--- src/rtl/fme_pkg.sv ---
// Shared definitions for the FME residual path: block geometry, residual width and sample/vector types.
package fme_pkg;

    localparam int BLOCK_DIM         = 8;
    localparam int DATAWIDTH_DEFAULT = 8;

    function automatic int RES_W(input int datawidth);
        return datawidth + 1;
    endfunction

    localparam int RES_W_DEFAULT = RES_W(DATAWIDTH_DEFAULT);

    typedef logic signed [RES_W_DEFAULT-1:0] residual_t;
    typedef residual_t [BLOCK_DIM-1:0]       res_vec_t;

endpackage

--- src/rtl/residual_bank.sv ---
// One 8x8 residual bank: row-wide write port, column-wide read mux.
// With RESIDUAL_ZERO_FLAG_EN defined it also tracks whether any written sample was nonzero.
module residual_bank
    import fme_pkg::*;
#(
    parameter int RW = 9
) (
    input  logic                          clock,
    input  logic                          wr_en_i,
    input  logic [2:0]                    wr_row_i,
    input  logic [BLOCK_DIM-1:0][RW-1:0]  wr_data_i,
    input  logic [2:0]                    rd_col_i,
`ifdef RESIDUAL_ZERO_FLAG_EN
    output logic                          nz_o,
`endif
    output logic [BLOCK_DIM-1:0][RW-1:0]  rd_data_o
);

    // Indexed [row][col]; contents are deliberately left unreset.
    logic [BLOCK_DIM-1:0][BLOCK_DIM-1:0][RW-1:0] mem_q;

    // Row write into storage.
    always_ff @(posedge clock) begin
        if (wr_en_i) begin
            mem_q[wr_row_i] <= wr_data_i;
        end else begin
            mem_q <= mem_q;
        end
    end

    // Column read: element k of the output is row k at the selected column.
    always_comb begin
        rd_data_o = '0;
        for (int k = 0; k < BLOCK_DIM; k++) begin
            rd_data_o[k] = mem_q[k][rd_col_i];
        end
    end

`ifdef RESIDUAL_ZERO_FLAG_EN
    logic nz_q;

    // Row 0 restarts the flag; later rows accumulate into it.
    always_ff @(posedge clock) begin
        if (wr_en_i) begin
            nz_q <= (|wr_data_i) | ((wr_row_i != 3'd0) & nz_q);
        end else begin
            nz_q <= nz_q;
        end
    end

    assign nz_o = nz_q;
`endif

endmodule

--- src/rtl/residual_transpose_buffer.sv ---
// Ping-pong 8x8 transpose buffer: accepts residual rows, re-emits each block column by column.
// Optional RESIDUAL_ZERO_FLAG_EN adds the zero_block output.
module residual_transpose_buffer
    import fme_pkg::*;
#(
    parameter int DATAWIDTH = 8
) (
    input  logic                 clock,
    input  logic                 reset,
    input  logic                 in_valid,
    output logic                 in_ready,
    input  logic [DATAWIDTH:0]   in_0,
    input  logic [DATAWIDTH:0]   in_1,
    input  logic [DATAWIDTH:0]   in_2,
    input  logic [DATAWIDTH:0]   in_3,
    input  logic [DATAWIDTH:0]   in_4,
    input  logic [DATAWIDTH:0]   in_5,
    input  logic [DATAWIDTH:0]   in_6,
    input  logic [DATAWIDTH:0]   in_7,
    output logic                 out_valid,
    input  logic                 out_ready,
    output logic                 out_last,
`ifdef RESIDUAL_ZERO_FLAG_EN
    output logic                 zero_block,
`endif
    output logic [DATAWIDTH:0]   out_0,
    output logic [DATAWIDTH:0]   out_1,
    output logic [DATAWIDTH:0]   out_2,
    output logic [DATAWIDTH:0]   out_3,
    output logic [DATAWIDTH:0]   out_4,
    output logic [DATAWIDTH:0]   out_5,
    output logic [DATAWIDTH:0]   out_6,
    output logic [DATAWIDTH:0]   out_7
);

    localparam int RW = RES_W(DATAWIDTH);

    logic [1:0] full_q, full_d;
    logic       wr_bank_q, wr_bank_d;
    logic       rd_bank_q, rd_bank_d;
    logic [2:0] wr_row_q, wr_row_d;
    logic [2:0] rd_col_q, rd_col_d;

    logic                          wr_fire_s;
    logic                          rd_fire_s;
    logic [1:0]                    bank_we_s;
    logic [BLOCK_DIM-1:0][RW-1:0]  row_s;
    logic [BLOCK_DIM-1:0][RW-1:0]  rd_data_s [2];
    logic [BLOCK_DIM-1:0][RW-1:0]  col_s;
`ifdef RESIDUAL_ZERO_FLAG_EN
    logic [1:0]                    nz_s;
`endif

    assign row_s     = {in_7, in_6, in_5, in_4, in_3, in_2, in_1, in_0};
    assign in_ready  = !full_q[wr_bank_q];
    assign out_valid = full_q[rd_bank_q];
    assign out_last  = out_valid && (rd_col_q == 3'd7);

    for (genvar b = 0; b < 2; b++) begin : g_bank
        assign bank_we_s[b] = wr_fire_s && (wr_bank_q == 1'(b));

        residual_bank #(.RW(RW)) u_bank (
            .clock     (clock),
            .wr_en_i   (bank_we_s[b]),
            .wr_row_i  (wr_row_q),
            .wr_data_i (row_s),
            .rd_col_i  (rd_col_q),
`ifdef RESIDUAL_ZERO_FLAG_EN
            .nz_o      (nz_s[b]),
`endif
            .rd_data_o (rd_data_s[b])
        );
    end

`ifdef RESIDUAL_ZERO_FLAG_EN
    assign zero_block = out_valid && !nz_s[rd_bank_q];
`endif

    // Output column, forced to zero while nothing is being presented.
    always_comb begin
        col_s = '0;
        if (out_valid) begin
            col_s = rd_data_s[rd_bank_q];
        end else begin
            col_s = '0;
        end
    end

    assign out_0 = col_s[0];
    assign out_1 = col_s[1];
    assign out_2 = col_s[2];
    assign out_3 = col_s[3];
    assign out_4 = col_s[4];
    assign out_5 = col_s[5];
    assign out_6 = col_s[6];
    assign out_7 = col_s[7];

    // Pointer and flag next-state; a write can only hit an empty bank and a read a full one,
    // so the set and clear below never touch the same bank.
    always_comb begin
        wr_fire_s = in_valid && in_ready;
        rd_fire_s = out_valid && out_ready;
        full_d    = full_q;
        wr_bank_d = wr_bank_q;
        rd_bank_d = rd_bank_q;
        wr_row_d  = wr_row_q;
        rd_col_d  = rd_col_q;
        if (wr_fire_s) begin
            wr_row_d = wr_row_q + 3'd1;
            if (wr_row_q == 3'd7) begin
                full_d[wr_bank_q] = 1'b1;
                wr_bank_d         = !wr_bank_q;
            end else begin
                wr_bank_d = wr_bank_q;
            end
        end else begin
            wr_row_d = wr_row_q;
        end
        if (rd_fire_s) begin
            rd_col_d = rd_col_q + 3'd1;
            if (rd_col_q == 3'd7) begin
                full_d[rd_bank_q] = 1'b0;
                rd_bank_d         = !rd_bank_q;
            end else begin
                rd_bank_d = rd_bank_q;
            end
        end else begin
            rd_col_d = rd_col_q;
        end
    end

    // State registers with synchronous reset.
    always_ff @(posedge clock) begin
        if (reset) begin
            full_q    <= 2'b00;
            wr_bank_q <= 1'b0;
            rd_bank_q <= 1'b0;
            wr_row_q  <= 3'd0;
            rd_col_q  <= 3'd0;
        end else begin
            full_q    <= full_d;
            wr_bank_q <= wr_bank_d;
            rd_bank_q <= rd_bank_d;
            wr_row_q  <= wr_row_d;
            rd_col_q  <= rd_col_d;
        end
    end

endmodule
--- config.mk ---
export PLATFORM = ihp-sg13g2
export DESIGN_NAME = residual_transpose_buffer
export DESIGN_NICKNAME = d
export VERILOG_FILES = /design/src/rtl/fme_pkg.sv /design/src/rtl/residual_bank.sv /design/src/rtl/residual_transpose_buffer.sv
export SDC_FILE = /design/constraint.sdc
export NUM_CORES = 1
export LEC_CHECK = 0
export ABC_CLOCK_PERIOD_IN_PS = 2800
export BUFFER_PORTS_ARGS = -buffer_cell sg13g2_buf_2
export CAP_MARGIN = 20
export CORE_MARGIN = 17
export CORE_UTILIZATION = 35
export CTS_BUF_LIST = sg13g2_buf_4
export CTS_CLUSTER_SIZE = 6
export DETAILED_ROUTE_END_ITERATION = 10
export SLEW_MARGIN = 20
export SYNTH_ARGS = -nofsm -noshare
export SYNTH_HDL_FRONTEND = slang
export SYNTH_SLANG_ARGS = --single-unit
--- constraint.sdc ---
create_clock -name clock -period 2.8 [get_ports clock]
set_input_delay 0.56 -clock clock [delete_from_list [all_inputs] [get_ports clock]]
set_output_delay 0.56 -clock clock [all_outputs]
set_load 0.01 [all_outputs]
==> results.yml, run 1 <==
outcome:
  status: "finished, violations left"
  violations: "max-fanout violations, negative setup slack"
grt:
  grt_max_degree: 17
  grt_overflow_total: 0
  grt_antenna_before_repair: 21
  grt_pass1_vias: 37300
  grt_usage_pct: 8.31
  grt_pass1_wl_mm: 305
placement:
  hpwl_mm: 164
  port_buffers: 150
  dp_cells: 5449
  place_congestion: 0.440
critical_path:
  end_kind: "output pin"
  arrival_ns: 2.31
  cp_max_fo: 8
  path_class: "reg2out"
  crit_required_ns: 2.24
  cp-start-kind: "register"
layout:
  drive_gt1_share_pct: 13.7
  mostFrequentLayoutCell: "tiehi"
  nFillCells: 16500
  stdcell_count: 5885
  final_util_pct: 41.4
  final_cell_mix: "1,162 x tiehi, 1,156 x dfrbpq_1, 1,152 x mux2_1"
  area_delta_synth_final_pct: 17.3
  fin_nets: 5878
yosys:
  synth.top_cells.by_area: "dfrbpq_1 57%, mux2_1 21%, mux4_1 5.5%"
  synth_area_mm2: 0.0995
  synth_cells: 3966
  ys_ff_latch: 1162
  synth.avg_cell_area_um2: 25.1
  synth-main-ff-cell: "dfrbpq_1"
  synth_cell_types: 32
  yosysSeqAreaShare_pct: 57.2
  yosys.area.top_type: "dfrbpq_1"
  ys_warn_count: 1
  synthDominantCellAreaShare_pct: 57.2
routing:
  wire_per_inst_um: 36.5
  wl_metal3_mm: 97.0
  ant_nets: 0
  drt_iter0_drc: 1715
  detail_route.vias_per_cell: 5.97
  metal2_length_mm: 113
  metal4_length_mm: 3.83
  drt_first_pass_iters: 5
  vias: 35100
  routed_wl_mm: 215
  drc: 0
die:
  taps: 0
  initial_core_util_pct: 35.3
  die-area_mm2: 0.322
  ios: 151
  die_w_um: 567
  core_mm2: 0.282
  rows: 140
  fp.dieH_um: 567
timing:
  hold_viol_final: 0
  rsz0062_at_grt: "yes"
  hold_slack_ns: 0.0976
  fin_crit_sh_pct: 103
  fin_worst_skew_ns: 0.0303
  relSlewSlack_pct: 72.3
  fin_ws_ns: -0.0707
  worst_pin_slew_ns: 0.696
  setup_viol: 4
  slew_violations: 0
  layout_min_cycle_time_ns: 2.87
  drv_fanout: 1
  clock.fmax_mhz: 348
clocking:
  tritoncts: "done"
  cts_root_buf: "buf_4"
  clkLatencyLatePin_ns: 0.68
  cts_made_buffers: 255
  ctsLongestPathBuffers: 4
  path_clk_slew_ns: 0.05
  h-tree-depth: 5
  clock-sinks: 1162
power:
  power.leakage_uw: 11.0
  p_total_uw: 35100
  ir_worst_vdd_uv: 4370
  power_density_mw_per_mm2: 300
job:
  maxCapViolations: 0
hold_path:
  hold_path_class: "in2reg"
## cell families after synthesis
kind of cell / synth area share [%]
flops: 57.2
other cells: 0.00729
xor+xnor: 0.0875
simple gates: 4.17
mux: 26.5
compound gates: 5.82
buf+inv: 6.18
## critical path, stage by stage, from the launching register on
cell	delay, ns
dfrbpq_2	0.22
buf_8	0.11
buf_1	0.08
buf_8	0.08
buf_16	0.08
buf_16	0.08
mux4_1	0.19
nor2b_2	0.11
a21oi_2	0.04
o21ai_1	0.39
buf_4	0.26
## state kept, by name, summed over array words and instances, names as in the netlist
name / cells
full_q: 2
g_bank.u_bank.mem_q: 1152
rd_bank_q: 1
rd_col_q: 3
wr_bank_q: 1
wr_row_q: 3
## layer usage
layer	vias up	GRT usage, %	share of wire (%)
Metal1	18000	-	-
Metal2	16600	19.7	53
Metal3	508	13.9	45
Metal4	39	0.0547	1.8
Metal5	-	0.0889	0.28
## stage by stage
step | TNS, ns | setup slack (ns) | cell area [µm²]
finish | -0.151 | -0.0707 | 117000
CTS | -1.75 | -0.176 | 113000
floorplan | 0 | 1.19 | 108000
detailed placement | 0 | 0.183 | 108000
global placement | 0 | 0.216 | 108000
global route | -5.64 | -0.281 | 117000
## cell usage after synthesis (2+ instances only)
library cell and n:
nand2_2 3, inv_1 4, a22oi_1 117, nand2b_1 292, a221oi_1 54, nand4_1 2
nand2b_2 2, nand2_1 31, buf_1 183, nor2b_1 49, buf_2 92, nor2_1 10
nor3_1 3, and2_1 2, o21ai_1 362, buf_8 100, nand3_1 49, a21oi_1 50
nor2_2 11, mux4_1 144, xor2_1 4, dfrbpq_1 1162, buf_16 14, xnor2_1 2
mux2_1 1152, buf_4 66
## worst paths after layout
check	from	cells after the start	end	slack, ns
min	in_2[7]	2	g_bank[0].u_bank.mem_q[25]	0.1
max	rd_col_q[0]	10	out_1[4]	-0.07
max reg2reg	wr_bank_q	6	g_bank[1].u_bank.mem_q[102]	0.88
min reg2reg	rd_bank_q	1	full_q[1]	0.31
## power by group
part           total, µW  internal, µW  switching [µW]
combinational       2230          1310             919
sequential         25100         24500             554
clock               7740          3600            4130
total              35100         29400            5600
## final cells by class
class                           count  area (µm²)  area share (%)
Inverter                            5        29.0          0.0249
Clock buffer                      269        3900            3.35
Sequential cell                  1162       56900            48.8
Tie cell                         1162        8430            7.23
Clock inverter                     69         385           0.330
Antenna cell                        2        10.9         0.00933
Timing Repair Buffer              873       10400            8.92
Multi-Input combinational cell   2343       36600            31.4
## timing repair
action                                 in CTS  in global routing
endpoints found under the hold margin       0                 46
pin swaps                                  29                146
resized for setup                         172                322
hold buffers                                0                 33
setup buffers                               8                 55
setup endpoints to repair                  71                 71
(Power assumes the default switching activity.)
==> run 2, diff against run 1 <==
==> constraint.sdc (replaced) <==
create_clock -name clock -period 2.8 [get_ports clock]
set_input_delay 0.42 -clock clock [delete_from_list [all_inputs] [get_ports clock]]
set_output_delay 0.42 -clock clock [all_outputs]
set_load 0.01 [all_outputs]
==> run 2 against run 1 <==
Compared with the run above: the flow finishes with violations (max-fanout violations); maximum frequency increased by 8.4%; power increased by 0.50%; clock power increased by 2%; sequential share of layout area increased by 0.41 points; routed wire length about the same; worst setup slack improved by 0.22 ns; cell area decreased by 0.84%; flip-flop and latch count unchanged; die area unchanged; first-iteration DRC count increased by 3.8%; clock skew increased by 0.0051 ns; count of clock-buffer cells in the layout increased by 4; largest power group unchanged.
==> results.yml, run 2 (same netlist as run 1, synthesis figures left out) <==
layout:
  nFillCells: 16500
  final_cell_mix: "1,162 x tiehi, 1,159 x dfrbpq_1, 1,152 x mux2_1"
  largest-register: "g_bank.u_bank.mem_q"
  area_delta_synth_final_pct: 16.3
  seq_area_mm2: 0.0569
  mostFrequentLayoutCell: "tiehi"
  stdcell_count: 5918
  largest_register_ffs: 1152
  final_util_pct: 41.0
  fin_nets: 5888
  reg.largest.list: "g_bank.u_bank.mem_q: 1152 flops, rd_col_q: 3 flops, wr_row_q: 3 flops"
  multiInputGateArea_mm2: 0.0366
  drive_gt1_share_pct: 12.5
critical_path:
  crit_required_ns: 2.38
  r2r-start: "wr_bank_q"
  reg2regPathDepth: 6
  path_class: "reg2out"
  cp_max_fo: 6
  r2r-end: "g_bank[1].u_bank.mem_q[119]"
  cp-start-kind: "register"
  rrSetupSlack_ns: 0.81
  arrival_ns: 2.23
  end_kind: "output pin"
hold_path:
  whs_path_depth: 5
  hold_path_end: "wr_row_q[0]"
  hold_start: "in_valid"
  hold_path_class: "in2reg"
grt:
  grt_max_degree: 17
  grt_util_metal2_pct: 19.6
  grt_pass1_vias: 37700
  grt_usage_pct: 8.36
  grt_antenna_before_repair: 23
  grtUsagemetal3_pct: 14.1
  grt_overflow_total: 0
  use_metal4_pct: 0.197
  grt_pass1_wl_mm: 308
  busiest_layer: "Metal2"
die:
  core_mm2: 0.282
  die_w_um: 567
  fp.dieH_um: 567
  rows: 140
  die-area_mm2: 0.322
  initial_core_util_pct: 35.3
  taps: 0
  ios: 151
timing:
  fin_ws_ns: 0.152
  fin_worst_skew_ns: 0.0355
  clock.fmax_mhz: 378
  fin_crit_sh_pct: 94.6
  worst_pin_slew_ns: 0.639
  rsz0062_at_grt: "yes"
  slew_violations: 0
  layout_min_cycle_time_ns: 2.65
  setup_viol: 0
  hold_viol_final: 0
  drv_fanout: 1
  relSlewSlack_pct: 74.5
routing:
  drt_iter0_drc: 1781
  wire_per_inst_um: 36.3
  drt_first_pass_iters: 5
  detail_route.vias_per_cell: 5.98
  ant_nets: 0
  drc: 0
  vias: 35400
  routed_wl_mm: 215
placement:
  port_buffers: 150
  place_congestion: 0.439
  dp_slack_ns: 0.153
  dp_cells: 5450
  hpwl_mm: 165
power:
  power.leakage_uw: 11.0
  power_density_mw_per_mm2: 304
  p_total_uw: 35200
  ir_worst_vdd_uv: 12600
clocking:
  ctsLongestPathBuffers: 4
  path_clk_slew_ns: 0.05
  clock-sinks: 1162
  clkLatencyLatePin_ns: 0.67
  tritoncts: "done"
  h-tree-depth: 5
  cts_root_buf: "buf_4"
  cts_made_buffers: 259
outcome:
  violations: "max-fanout violations"
  status: "finished, violations left"
job:
  maxCapViolations: 0
==> run 2: routing by layer <==
metal,vias to the layer above,part of all wire (%),wire (µm)
Metal1,18000,-,-
Metal5,-,0.13,282
Metal4,42,1.9,4010
Metal3,566,46,97800
Metal2,16800,52,113000
==> run 2: worst max-delay path by stage <==
| stage | startpoint | endpoint | slack (ns) | cells past startpoint |
|---|---|---|---|---|
| after floorplan | rd_col_q[0] | out_0[0] | 1.33 | 7 |
| after global placement | rd_col_q[1] | out_3[5] | 0.16 | 10 |
| after detailed placement | rd_col_q[1] | out_3[5] | 0.15 | 10 |
| after CTS | rd_col_q[1] | out_6[0] | -0.04 | 9 |
| after global routing | rd_col_q[0] | out_5[5] | -0.12 | 9 |
| final | rd_col_q[0] | out_0[4] | 0.15 | 11 |
==> run 2: what timing repair did <==
action	4_1_cts	5_1_grt
setup buffers	14	20
hold buffers	64	4
endpoints found under the hold margin	158	10
endpoints found under the setup margin	72	68
pin swaps	12	49
resized for setup	93	198
==> run 2: power breakdown <==
group / internal (µW) / switching (µW)
logic: 1330 / 932
registers: 24500 / 548
clock network: 3680 / 4200
==> run 2: metrics by stage <==
stage	area [µm²]	setup TNS [ns]	hold WS (ns)
2_1_floorplan	108000	0	0.297
3_3_place_gp	108000	0	0.303
3_5_place_dp	108000	0	0.307
4_1_cts	114000	-0.0520	0.00242
5_1_grt	116000	-0.854	0.0241
6_report	116000	0	0.115
==> run 2: layout make-up <==
cell class,instances,area share (%)
Tie cell,1162,7.29
Antenna cell,3,0.0141
Inverter,5,0.0251
Timing Repair Buffer,879,8.03
Multi-Input combinational cell,2343,31.6
Clock inverter,91,0.439
Sequential cell,1162,49.2
Clock buffer,273,3.42
==> run 2: critical path, stage by stage, from the launching register on <==
cell and delay [ns]:
dfrbpq_2 0.22, buf_8 0.10, buf_16 0.08, buf_16 0.07, buf_16 0.07, buf_1 0.13
nand2b_1 0.07, o21ai_1 0.06, a221oi_1 0.28, a22oi_1 0.15, nand2_1 0.12, buf_2 0.21
